[config.mk]
export PLATFORM = asap7
export DESIGN_NAME = multicycle_control
export DESIGN_NICKNAME = d
export VERILOG_FILES = /design/src/rtl/multicycle_control_pkg.sv /design/src/rtl/multicycle_control.sv
export SDC_FILE = /design/constraint.sdc
export NUM_CORES = 1
export LEC_CHECK = 0
export BUFFER_PORTS_ARGS = -buffer_cell BUFx2_ASAP7_75t_R
export CAP_MARGIN = 20
export CORE_MARGIN = 0.75
export CORE_UTILIZATION = 47
export CORNER = BC
export DETAILED_ROUTE_END_ITERATION = 12
export HOLD_SLACK_MARGIN = 15.0
export MAX_ROUTING_LAYER = M5
export PLACE_DENSITY_LB_ADDON = 0.05
export SETUP_SLACK_MARGIN = 40.0
export SKIP_LAST_GASP = 1
export SYNTH_ARGS = -nofsm -noshare
export SYNTH_HDL_FRONTEND = slang
export SYNTH_SLANG_ARGS = --single-unit
export TNS_END_PERCENT = 5
[constraint.sdc]
# times in ps, capacitances in fF
create_clock -name clk -period 145 [get_ports clk]
set_input_delay 0 -clock clk [delete_from_list [all_inputs] [get_ports clk]]
set_output_delay 0 -clock clk [all_outputs]
set_load 1 [all_outputs]
[src/rtl/multicycle_control_pkg.sv]
// Shared MIPS multicycle control definitions: state encoding, opcodes and datapath select codes.
// Also used by the ALU control block, so the codes here must stay stable.
package multicycle_control_pkg;

  typedef enum logic [3:0] {
    StFetch    = 4'd0,
    StDecode   = 4'd1,
    StMemAddr  = 4'd2,
    StMemRd    = 4'd3,
    StMemWb    = 4'd4,
    StMemWr    = 4'd5,
    StRExec    = 4'd6,
    StRWb      = 4'd7,
    StBranch   = 4'd8,
    StJump     = 4'd9,
    StAddiExec = 4'd10,
    StAddiWb   = 4'd11
  } state_e;

  // Instruction opcodes, bits [31:26]
  localparam logic [5:0] OpRType = 6'b000000;
  localparam logic [5:0] OpLw    = 6'b100011;
  localparam logic [5:0] OpSw    = 6'b101011;
  localparam logic [5:0] OpBeq   = 6'b000100;
  localparam logic [5:0] OpBne   = 6'b000101;
  localparam logic [5:0] OpJ     = 6'b000010;
  localparam logic [5:0] OpAddi  = 6'b001000;

  // ALU operation class handed to the ALU control block
  localparam logic [1:0] AluOpAdd   = 2'b00;
  localparam logic [1:0] AluOpSub   = 2'b01;
  localparam logic [1:0] AluOpFunct = 2'b10;

  // ALU B operand select
  localparam logic [1:0] SrcBReg   = 2'b00;
  localparam logic [1:0] SrcBFour  = 2'b01;
  localparam logic [1:0] SrcBImm   = 2'b10;
  localparam logic [1:0] SrcBImmSh = 2'b11;

  // PC source select
  localparam logic [1:0] PcSrcAlu    = 2'b00;
  localparam logic [1:0] PcSrcAluOut = 2'b01;
  localparam logic [1:0] PcSrcJump   = 2'b10;

  function automatic logic op_supported(logic [5:0] op, logic addi_en);
    return (op inside {OpRType, OpLw, OpSw, OpBeq, OpBne, OpJ}) || (addi_en && op == OpAddi);
  endfunction

endpackage

[src/rtl/multicycle_control.sv]
// Multicycle MIPS main control FSM. Outputs decode from the registered state; only the memory
// handshake and the DECODE opcode dispatch look at live inputs.
module multicycle_control
  import multicycle_control_pkg::*;
#(
  parameter bit          MEM_HANDSHAKE = 1'b1,
  parameter bit          ADDI_EN       = 1'b1,
  parameter int unsigned ALUOP_W       = 2     // must be at least 2
) (
  input  logic               clk,
  input  logic               rst_n,
  input  logic [5:0]         opcode,
  input  logic               mem_ready,
  output logic               pc_write,
  output logic               pc_write_beq,
  output logic               pc_write_bne,
  output logic               iord,
  output logic               mem_read,
  output logic               mem_write,
  output logic               ir_write,
  output logic               reg_dst,
  output logic               reg_write,
  output logic               mem_to_reg,
  output logic               alu_src_a,
  output logic [1:0]         alu_src_b,
  output logic [ALUOP_W-1:0] alu_op,
  output logic [1:0]         pc_source,
  output logic               instr_done,
  output logic               illegal_op,
  output logic [3:0]         state_dbg
);

  state_e     state_q, state_d;
  logic [5:0] op_q, op_d;
  logic [1:0] alu_op_base;
  logic       mem_go;

  always_ff @(posedge clk or negedge rst_n) begin
    if (!rst_n) begin
      state_q <= StFetch;
      op_q    <= OpRType;
    end else begin
      state_q <= state_d;
      op_q    <= op_d;
    end
  end

  // Without the handshake every memory access is treated as finishing in its first cycle.
  assign mem_go = mem_ready || !MEM_HANDSHAKE;

  always_comb begin
    state_d      = state_q;
    op_d         = op_q;
    pc_write     = 1'b0;
    pc_write_beq = 1'b0;
    pc_write_bne = 1'b0;
    iord         = 1'b0;
    mem_read     = 1'b0;
    mem_write    = 1'b0;
    ir_write     = 1'b0;
    reg_dst      = 1'b0;
    reg_write    = 1'b0;
    mem_to_reg   = 1'b0;
    alu_src_a    = 1'b0;
    alu_src_b    = SrcBReg;
    alu_op_base  = AluOpAdd;
    pc_source    = PcSrcAlu;
    instr_done   = 1'b0;
    illegal_op   = 1'b0;

    case (state_q)
      StFetch: begin
        mem_read  = 1'b1;
        alu_src_b = SrcBFour;
        ir_write  = mem_go;
        pc_write  = mem_go;
        if (mem_go) state_d = StDecode;
      end
      StDecode: begin
        alu_src_b = SrcBImmSh;
        op_d      = opcode;
        if (!op_supported(opcode, ADDI_EN)) begin
          illegal_op = 1'b1;
          instr_done = 1'b1;
          state_d    = StFetch;
        end else begin
          case (opcode)
            OpRType:     state_d = StRExec;
            OpLw, OpSw:  state_d = StMemAddr;
            OpBeq, OpBne: state_d = StBranch;
            OpJ:         state_d = StJump;
            default:     state_d = StAddiExec;
          endcase
        end
      end
      StMemAddr: begin
        alu_src_a = 1'b1;
        alu_src_b = SrcBImm;
        state_d   = (op_q == OpLw) ? StMemRd : StMemWr;
      end
      StMemRd: begin
        mem_read = 1'b1;
        iord     = 1'b1;
        if (mem_go) state_d = StMemWb;
      end
      StMemWb: begin
        reg_write  = 1'b1;
        mem_to_reg = 1'b1;
        instr_done = 1'b1;
        state_d    = StFetch;
      end
      StMemWr: begin
        mem_write  = 1'b1;
        iord       = 1'b1;
        instr_done = mem_go;
        if (mem_go) state_d = StFetch;
      end
      StRExec: begin
        alu_src_a   = 1'b1;
        alu_op_base = AluOpFunct;
        state_d     = StRWb;
      end
      StRWb: begin
        reg_write  = 1'b1;
        reg_dst    = 1'b1;
        instr_done = 1'b1;
        state_d    = StFetch;
      end
      StBranch: begin
        alu_src_a    = 1'b1;
        alu_op_base  = AluOpSub;
        pc_source    = PcSrcAluOut;
        pc_write_beq = (op_q == OpBeq);
        pc_write_bne = (op_q == OpBne);
        instr_done   = 1'b1;
        state_d      = StFetch;
      end
      StJump: begin
        pc_write   = 1'b1;
        pc_source  = PcSrcJump;
        instr_done = 1'b1;
        state_d    = StFetch;
      end
      StAddiExec: begin
        alu_src_a = 1'b1;
        alu_src_b = SrcBImm;
        state_d   = StAddiWb;
      end
      StAddiWb: begin
        reg_write  = 1'b1;
        instr_done = 1'b1;
        state_d    = StFetch;
      end
      default: state_d = StFetch;
    endcase
  end

  assign alu_op    = ALUOP_W'(alu_op_base);
  assign state_dbg = state_q;

endmodule

==> run_results.csv, run 1 <==
group,metric,value,unit
cts,htreeDepth,1,
placement,dpl_worst_slack,-14.0,ps
yosys,yosysTopAreaCell,"DFFASRHQNx1",
min_path,hold_class,"primary input to flip-flop",
yosys,synth.avg_cell_area,0.114,µm²
worst_setup_path,ff2ff_setup_slack,-25,ps
yosys,syn_area,13.3,µm²
cts,clkLatencyLatePin,30,ps
finish,final-instance-count-excl-fill,244,
sta,setup_tns,-575,ps
sta,worst_slack,-35.0,ps
finish,multi_input_area,8.50,µm²
die,die_area,46.4,µm²
placement,place_hpwl,263,µm
worst_setup_path,cp-end-kind,"output pin",
worst_setup_path,ff2ff_path_depth,6,
sta,fin_crit,180,ps
finish,area_growth,64.9,%
cts,path_clk_slew,15,ps
global_routing,grt.overflow.total,0,
worst_setup_path,cp_slowest_cell,"DFFASRHQNx1",
die,start_util,0.489,
finish,fill_cells,139,
die,die_width,6.81,µm
yosys,yosysSeqAreaShare,0.286,
cts,clkSinkCount,10,
finish,antenna_cells,0,
cts,numCtsBuffers,3,
detailed_routing,detailroute.via_count,1455,
detailed_routing,wl_per_cell,1.44,µm
placement,dp.cells,214,
worst_setup_path,cp_common_cell,"BUFx3",
placement,portBuffers,31,
sta,max_freq,5550,MHz
sta,whs,16.0,ps
sta,setup_viol,29,
yosys,synthCells,116,
flow_run,max_cap_violations,0,
sta,fin_crit_sh,1.24,
worst_setup_path,crit_path_end,"pc_write_beq",
sta,maxSlewViolCount,0,
worst_setup_path,crit_path_start,"state_dbg[1]",
status,status,"complete, but fails checks",
worst_setup_path,path_class,"flip-flop to output pin",
yosys,yosys_warnings,1,
placement,gp_congestion,0.621,
status,violations,"negative setup slack",
yosys,netlist-cell-type-count,28,
worst_setup_path,reg2reg_to,"state_dbg[1]",
detailed_routing,vias_per_cell,5.96,
sta,worstMarginPinSlew,39.4,ps
finish,regArea,3.79,µm²
die,num_rows,19,
die,fp.dieH,6.81,µm
global_routing,grt_pass1_wl,583,µm
cts,clk_root_buffer_cell,"BUFx2",
worst_setup_path,rr_startpoint,"state_dbg[0]",
worst_setup_path,arrival,180,ps
yosys,ys_top_cells_by_area,"DFFASRHQNx1, AND2x2, AO21x1",
detailed_routing,drt_iter0_drc,29,
yosys,ys_seq_elements,10,
finish,layout-drive-gt1-share,0.626,
power_and_ir_drop,power_density,53500,nW/µm²
detailed_routing,final_antenna_net_count,0,
global_routing,grt_pass1_vias,1393,
min_path,whs_path_depth,4,
worst_setup_path,worst-path-max-fanout,3,
die,ios,32,
power_and_ir_drop,power.total,1170,µW
worst_setup_path,crit_chain,"BUFx3 -> AND2x4 -> AND3x4 -> AND3x1 -> AND2x2 -> BUFx3",
power_and_ir_drop,ir_drop,0.0243,V
cts,cts_tree,"built",
worst_setup_path,setup.worst_path.start_class,"flip-flop",
worst_setup_path,worstPathRequired,145,ps
sta,rsz0062_at_grt,"yes",
detailed_routing,remaining_drc_errors,0,
cts,cts_max_path_buffers,2,
sta,hold_violations,0,
global_routing,grt_max_degree,11,
worst_setup_path,crit_path_max_incr_delay,49,ps
finish,fin_nets,216,
sta,clock_skew,1.93,ps
detailed_routing,wirelength,351,µm
sta,relSlewSlack,0.877,
global_routing,grt_use_total,0.135,
die,core,27.1,µm²
yosys,yosys.area.top_type_share,0.286,
power_and_ir_drop,p_leak,0.0141,µW
detailed_routing,drt-pass1-iter-count,4,
state kept, by name, summed over array words and instances (netlist names):
register / cells
state_dbg: 4
op_q: 6
area by class of cell:
type / count / area share
clock buffers: 4 / 0.0180
repair buffers: 85 / 0.318
flip-flops and latches: 10 / 0.173
inverters: 14 / 0.0320
well taps: 38 / 0.0506
tie cells: 10 / 0.0200
multi-input cells: 83 / 0.388
through the flow:
step / cell area, µm² / util
2_1_floorplan: 14.0 / -
6_report: 21.9 / 0.806
3_3_place_gp: 19.2 / 0.708
4_1_cts: 21.9 / 0.806
5_1_grt: 21.9 / 0.806
3_5_place_dp: 19.2 / 0.708
layout by cell type, fill, tap and decap left out, types with 2 or more instances in the layout:
cell type    Yosys  final
AND2x2          18     16
AND2x4           1      3
AND3x1          10      8
AND3x4           0      2
AO21x1          16     16
AO32x1           3      3
BUFx2            4     52
BUFx3            4     32
BUFx6f           0      4
DFFASRHQNx1     10     10
INVx1           12     10
INVx2            2      2
INVx3            0      2
NAND2x1          2      2
NOR2x1           5      5
OA211x2          3      3
OA21x2           6      6
OR3x1            3      3
OR4x1            4      4
OR4x2            2      2
TIEHIx1          1     10
where the power goes:
part | internal [µW] | leakage (µW) | switching (µW)
Combinational | 520 | 0.0127 | 352
Sequential | 162 | 0.00112 | 41.5
Clock | 58.5 | 0.000283 | 36.6
Total | 740 | 0.0141 | 431
Yosys cell counts:
library cell	n
AND2x2	18
AND2x4	1
AND3x1	10
AND4x1	1
AND5x1	1
AO21x1	16
AO221x1	1
AO22x2	1
AO32x1	3
AOI22x1	1
BUFx2	4
BUFx3	4
DFFASRHQNx1	10
INVx1	12
INVx2	2
NAND2x1	2
NAND3x1	1
NOR2x1	5
OA211x2	3
OA21x2	6
OA22x2	1
OAI21x1	1
OR2x2	1
OR3x1	3
OR4x1	4
OR4x2	2
TIEHIx1	1
XNOR2x2	1
worst max-delay path: cells and delay by family, from the launching register on:
kind / cells / cell delay (ps)
and+or+nand+nor: 4 / 70
DFF: 1 / 49
buffers and inverters: 2 / 30
how the worst min path moves through the flow:
stage	end	slack [ps]	start
final	op_q[0]	16	opcode[0]
after global routing	op_q[0]	16	opcode[0]
after CTS	op_q[0]	16	opcode[0]
after detailed placement	op_q[0]	5	rst_n
after global placement	op_q[0]	5	rst_n
after floorplan	op_q[0]	-17	rst_n
routing by layer:
metal | wire length, µm | up-vias | track usage | share of wire
M1 | - | 572 | - | -
M2 | 128 | 753 | 0.210 | 0.36
M3 | 178 | 104 | 0.229 | 0.51
M4 | 25 | 26 | 0.0231 | 0.071
M5 | 18 | 0 | 0.0378 | 0.051
M6 | 0 | 0 | - | 0
M7 | 0 | - | - | 0
cell families (layout without fill, tap and decap cells):
kind of cell,count (synthesis),count (layout),share of synthesized area
compound gates,33,33,0.257
buf+inv,22,103,0.0967
xor+xnor,1,1,0.0121
flops,10,10,0.286
simple gates,49,49,0.345
other cells,1,10,0.00330
what timing repair did:
item / 4_1_cts / 5_1_grt
resized for setup: 6 / 0
endpoints found under the hold margin: 19 / 0
setup buffers: 5 / 0
endpoints found under the setup margin: 33 / 33
pin swaps: 1 / 0
hold buffers: 21 / 0
No activity file was read; power rests on OpenSTA's default activity.
==> run 2: changes to the inputs <==
Settings changed: CORE_UTILIZATION 47 to 50, SKIP_LAST_GASP 1 to default.
Clock period 145 ps to 190 ps, I/O delays scaled along.
==> run_results.csv, run 2 (same netlist as run 1, synthesis figures left out) <==
group,metric,value,unit
min_path,hold_class,"primary input to flip-flop",
placement,dp.cells,188,
global_routing,grt.overflow.total,0,
sta,worstMarginPinSlew,41.4,ps
sta,maxSlewViolCount,0,
die,fp.dieH,6.65,µm
sta,max_freq,5610,MHz
cts,path_clk_slew,16,ps
worst_setup_path,cp-end-kind,"output pin",
power_and_ir_drop,seq_power_share,0.195,
worst_setup_path,arrival,178,ps
sta,fin_crit_sh,0.937,
detailed_routing,detailroute.via_count,1419,
worst_setup_path,rr_startpoint,"state_dbg[1]",
die,core,24.9,µm²
cts,cts_max_path_buffers,2,
die,ios,32,
status,status,"completed",
sta,rsz0062_at_grt,"yes",
finish,largest_register,"op_q",
finish,layout-drive-gt1-share,0.593,
worst_setup_path,setup.worst_path.start_class,"flip-flop",
die,die_width,6.65,µm
finish,antenna_cells,0,
detailed_routing,final_antenna_net_count,0,
cts,clk_root_buffer_cell,"BUFx2",
detailed_routing,wl_per_cell,1.64,µm
power_and_ir_drop,sw_frac_of_total,0.390,
power_and_ir_drop,ir_drop,0.0173,V
placement,portBuffers,31,
cts,numCtsBuffers,3,
sta,setup_tns,0,ps
min_path,min-delay-start,"mem_ready",
die,die_area,44.2,µm²
worst_setup_path,path_class,"flip-flop to output pin",
finish,mostFrequentLayoutCell,"BUFx2",
global_routing,grt_use_total,0.144,
power_and_ir_drop,combPwrFrac,0.712,
power_and_ir_drop,power_density,39800,nW/µm²
placement,placed_cell_area,17.0,µm²
sta,relSlewSlack,0.871,
placement,gp_congestion,0.603,
worst_setup_path,worstPathRequired,190,ps
detailed_routing,wirelength,368,µm
placement,dpl_worst_slack,16.9,ps
die,num_rows,18,
flow_run,max_cap_violations,0,
global_routing,grt_max_degree,16,
power_and_ir_drop,p_leak,0.0127,µW
finish,fin_nets,199,
detailed_routing,remaining_drc_errors,0,
power_and_ir_drop,intPower,491,µW
sta,clock_skew,2.25,ps
power_and_ir_drop,netSwitchingPower,314,µW
sta,hold_violations,0,
power_and_ir_drop,power.total,805,µW
detailed_routing,drt_iter0_drc,56,
global_routing,grt_pass1_vias,1344,
finish,area_growth,52.6,%
cts,cts_tree,"built",
global_routing,grt_pass1_wl,607,µm
sta,fin_crit,178,ps
placement,place_hpwl,245,µm
sta,worst_slack,11.9,ps
finish,layout_common_cells,"BUFx2, AO21x1, AND2x2, BUFx3",
detailed_routing,vias_per_cell,6.31,
worst_setup_path,crit_path_start,"state_dbg[3]",
die,start_util,0.532,
finish,largest_reg_flops,6,
detailed_routing,drt-pass1-iter-count,4,
cts,clkLatencyLatePin,30,ps
finish,final-instance-count-excl-fill,225,
sta,setup_viol,0,
worst_setup_path,worst-path-max-fanout,13,
finish,final_cell_area,20.3,µm²
power_and_ir_drop,pwr-share-clk,0.093,
cts,htreeDepth,1,
cts,clkSinkCount,10,
run 2: cell types whose count changed in the layout (fill, tap and decap cells not counted), sizes merged:
cell  change
BUF      -17
run 2: power by group through the flow:
stage               clock network, µW  logic (µW)  registers (µW)
finish                           74.8         573             157
global route                     77.5         595             160
CTS                              73.9         550             157
detailed placement                  0         481             164
global placement                    0         481             163
floorplan                           0         394             148
run 2: area by class of cell:
cell class                 count  area [µm²]
clock buffer                   4       0.394
sequential                    10        3.79
fill                         126        4.68
timing repair buffer          68        5.32
inverter                      14       0.700
tap                           36        1.05
tie                           10       0.437
multi-input combinational     83        8.56
run 2: worst max-delay path: stages (launching register included):
cell         delay (ps)
DFFASRHQNx1          51
BUFx6f               19
AND2x4               16
AND3x4               27
AO21x1               18
BUFx2                14
run 2: metal layers:
layer,wire length (µm),up-vias,global-route usage
M7,0,-,-
M6,0,0,-
M1,-,538,-
M5,10,0,0.0345
M4,33,15,0.0196
M3,191,103,0.238
M2,132,763,0.245
run 2: timing repair:
item	CTS	global route
setup endpoints to repair	29	27
gates cloned	0	0
pin swaps	2	0
setup buffers	10	3
hold endpoints to repair	19	0
hold buffers	20	0
resized for setup	4	0
run 2: final timing paths:
path	to	slack, ps	depth (start not counted)
worst max-delay path	alu_src_b[1]	12	5
worst min register to register	op_q[1]	52	2
min in group asynchronous	state_dbg[3]	25	6
worst max register to register	state_dbg[1]	13	6
max in group asynchronous	op_q[4]	152	6
worst min-delay path	state_dbg[0]	16	4
run 2: stage by stage:
step	util	hold slack, ps
4_1_cts	0.802	15.7
3_3_place_gp	0.680	4.58
3_5_place_dp	0.680	4.52
2_1_floorplan	-	-16.9
5_1_grt	0.812	16.8
6_report	0.812	16.0
==> run 3: changes to the inputs <==
Settings changed: ABC_AREA from default to 1, SETUP_SLACK_MARGIN 40.0 to 5.0.
==> run_results.csv, run 3 <==
group,metric,value,unit
finish,antenna_cells,0,
sta,rsz0062_at_grt,"yes",
power_and_ir_drop,combPwrFrac,0.692,
finish,layout-drive-gt1-share,0.459,
detailed_routing,drt_iter0_drc,28,
finish,mostFrequentLayoutCell,"BUFx2",
die,die_area,46.6,µm²
die,num_rows,19,
worst_setup_path,ff2ff_setup_slack,9,ps
power_and_ir_drop,intPower,396,µW
yosys,netlist-cell-type-count,24,
cts,clk_root_buffer_cell,"BUFx2",
detailed_routing,detailroute.via_count,1315,
yosys,async_flop_share,1.00,
min_path,min-delay-start,"opcode[0]",
sta,clock_skew,2.22,ps
sta,maxSlewViolCount,0,
power_and_ir_drop,netSwitchingPower,323,µW
global_routing,grt_pass1_vias,1309,
yosys,ys_top_cells_by_area,"DFFASRHQNx1, NOR2x1, NAND2x1",
detailed_routing,remaining_drc_errors,0,
yosys,yosysSeqAreaShare,0.267,
worst_setup_path,arrival,183,ps
finish,fin_nets,215,
yosys,synth.avg_cell_area,0.113,µm²
sta,hold_violations,0,
worst_setup_path,path_class,"flip-flop to output pin",
yosys,yosysMostFrequentCell,"NOR2x1",
global_routing,grt_use_total,0.128,
worst_setup_path,crit_chain,"BUFx3 -> NAND2x2 -> OR5x1 -> NOR2x1 -> BUFx2",
finish,fin_util,0.792,
yosys,synthCells,125,
sta,fin_crit,183,ps
finish,fill_cells,143,
global_routing,grt_max_degree,11,
cts,path_clk_slew,17,ps
detailed_routing,drt-pass1-iter-count,2,
sta,max_freq,5450,MHz
worst_setup_path,reg2reg_to,"state_dbg[2]",
yosys,syn_area,14.2,µm²
sta,setup_tns,0,ps
placement,portBuffers,31,
flow_run,max_cap_violations,0,
detailed_routing,wl_m4,25,µm
worst_setup_path,ff2ff_path_depth,8,
finish,largest_register,"op_q",
cts,clkLatencyLatePin,30,ps
finish,area_growth,51.7,%
power_and_ir_drop,p_leak,0.0130,µW
global_routing,grt.overflow.total,0,
worst_setup_path,setup.worst_path.start_class,"flip-flop",
sta,setup_viol,0,
worst_setup_path,crit_buf_inv,2,
yosys,yosys.area.top_type_share,0.267,
power_and_ir_drop,seq_power_share,0.202,
power_and_ir_drop,ir_drop,0.0130,V
cts,clkSinkCount,10,
worst_setup_path,rr_startpoint,"state_dbg[1]",
yosys,synthTopCellsByCount,"NOR2x1, NAND2x1, INVx1, AO21x1, DFFASRHQNx1",
detailed_routing,wirelength_m2,124,µm
yosys,yosys_warnings,1,
worst_setup_path,cp_top_family,"simple AND/OR/NAND/NOR gates",
sta,worstMarginPinSlew,48.4,ps
cts,numCtsBuffers,3,
power_and_ir_drop,power_density,33400,nW/µm²
worst_setup_path,cp-end-kind,"output pin",
cts,cts_max_path_buffers,2,
yosys,synth_flop_cell,"DFFASRHQNx1",
finish,largest_reg_flops,6,
global_routing,grt_pass1_wl,546,µm
power_and_ir_drop,pwr-share-clk,0.106,
sta,relSlewSlack,0.849,
worst_setup_path,cp_slowest_cell,"DFFASRHQNx1",
worst_setup_path,crit_path_max_incr_delay,54,ps
min_path,hold_class,"primary input to flip-flop",
detailed_routing,wirelength,326,µm
finish,layout_common_cells,"BUFx2, NOR2x1, NAND2x1",
placement,gp_congestion,0.571,
detailed_routing,vias_per_cell,5.41,
cts,htreeDepth,1,
die,start_util,0.522,
die,core,27.1,µm²
die,ios,32,
worst_setup_path,cp.depth,5,
detailed_routing,dr_wl_m3,160,µm
worst_setup_path,worst-path-max-fanout,6,
placement,place_hpwl,241,µm
die,fp.dieH,6.82,µm
sta,fin_crit_sh,0.965,
min_path,whs_path_depth,6,
min_path,min_to,"state_dbg[3]",
die,die_width,6.82,µm
cts,cts_tree,"built",
yosys,ys_seq_elements,10,
detailed_routing,wl_per_cell,1.34,µm
status,status,"completed",
yosys,yosysTopAreaCell,"DFFASRHQNx1",
power_and_ir_drop,sw_frac_of_total,0.449,
detailed_routing,final_antenna_net_count,0,
worst_setup_path,worstPathRequired,190,ps
run 3: cell count changes after synthesis, moves of 4 or more:
cell,previous run,this run
NOR2x1,5,28
NAND2x1,2,18
AND2x2,18,3
AND3x1,10,4
OAI21x1,1,7
OA21x2,6,1
AO21x1,16,12
AOI21x1,0,4
NAND2x2,0,4
OR4x1,4,0
run 3: cell families after synthesis:
logic type             Yosys count  share of synthesized area
AND/OR/NAND/NOR                 67                      0.465
AO/OA/AOI/OAI                   25                      0.180
buffers and inverters           22                     0.0844
flip-flops                      10                      0.267
other                            1                    0.00309
run 3: power by group through the flow:
stage,logic (µW),clock network [µW],registers (µW)
after global routing,521,80.5,147
after CTS,492,76.4,145
after global placement,407,0,154
after floorplan,290,0,165
after detailed placement,410,0,154
final,498,76.2,145
run 3: worst max path at each step:
stage                       startpoint      endpoint  slack (ps)
after floorplan           state_dbg[1]  state_dbg[0]          23
after global placement    state_dbg[2]  state_dbg[2]          23
after detailed placement  state_dbg[2]  state_dbg[2]          22
after CTS                 state_dbg[3]    instr_done           6
after global routing      state_dbg[3]    instr_done         0.9
final                     state_dbg[1]  pc_write_beq           7
run 3: stage by stage:
stage / power [µW] / setup slack [ps] / hold WS [ps] / cells / area [µm²]
floorplan: 454 / 22.6 / -16.9 / 134 / 14.6
global placement: 561 / 22.9 / 4.48 / 206 / 18.2
detailed placement: 564 / 22.5 / 4.49 / 206 / 18.2
CTS: 713 / 5.79 / 18.1 / 241 / 21.3
global route: 749 / 0.910 / 19.4 / 243 / 21.5
finish: 719 / 6.66 / 19.4 / 243 / 21.5
run 3: worst register-to-register path, stage delays in order, from the launching register on:
cell and delay [ps]:
DFFASRHQNx1 54, INVx5 13, NOR2x2 13, BUFx3 16, BUFx3 15, AND2x4 16, OA21x2 22, NOR2x1 14
AOI21x1 9
run 3: layout make-up:
type	instances	area (µm²)	share of cell area
multi-input combinational	92	9.26	0.431
timing repair buffer	69	5.47	0.254
sequential	10	3.79	0.176
tap	38	1.11	0.0515
inverter	20	1.05	0.0488
tie	10	0.437	0.0203
clock buffer	4	0.394	0.0183
run 3: routing by layer:
layer | track usage | share of wire | vias to the layer above
M1 | - | - | 539
M2 | 0.219 | 0.38 | 672
M3 | 0.196 | 0.49 | 83
M4 | 0.0211 | 0.077 | 21
M5 | 0.0447 | 0.046 | 0
M6 | - | 0 | 0
M7 | - | 0 | -
run 3: repair_timing:
item                       in CTS  in global routing
hold endpoints to repair       20                  0
hold buffers                   20                  0
gates resized for setup         2                  1
pin swaps                       3                  1
setup buffers                  11                  2
setup endpoints to repair       5                  5
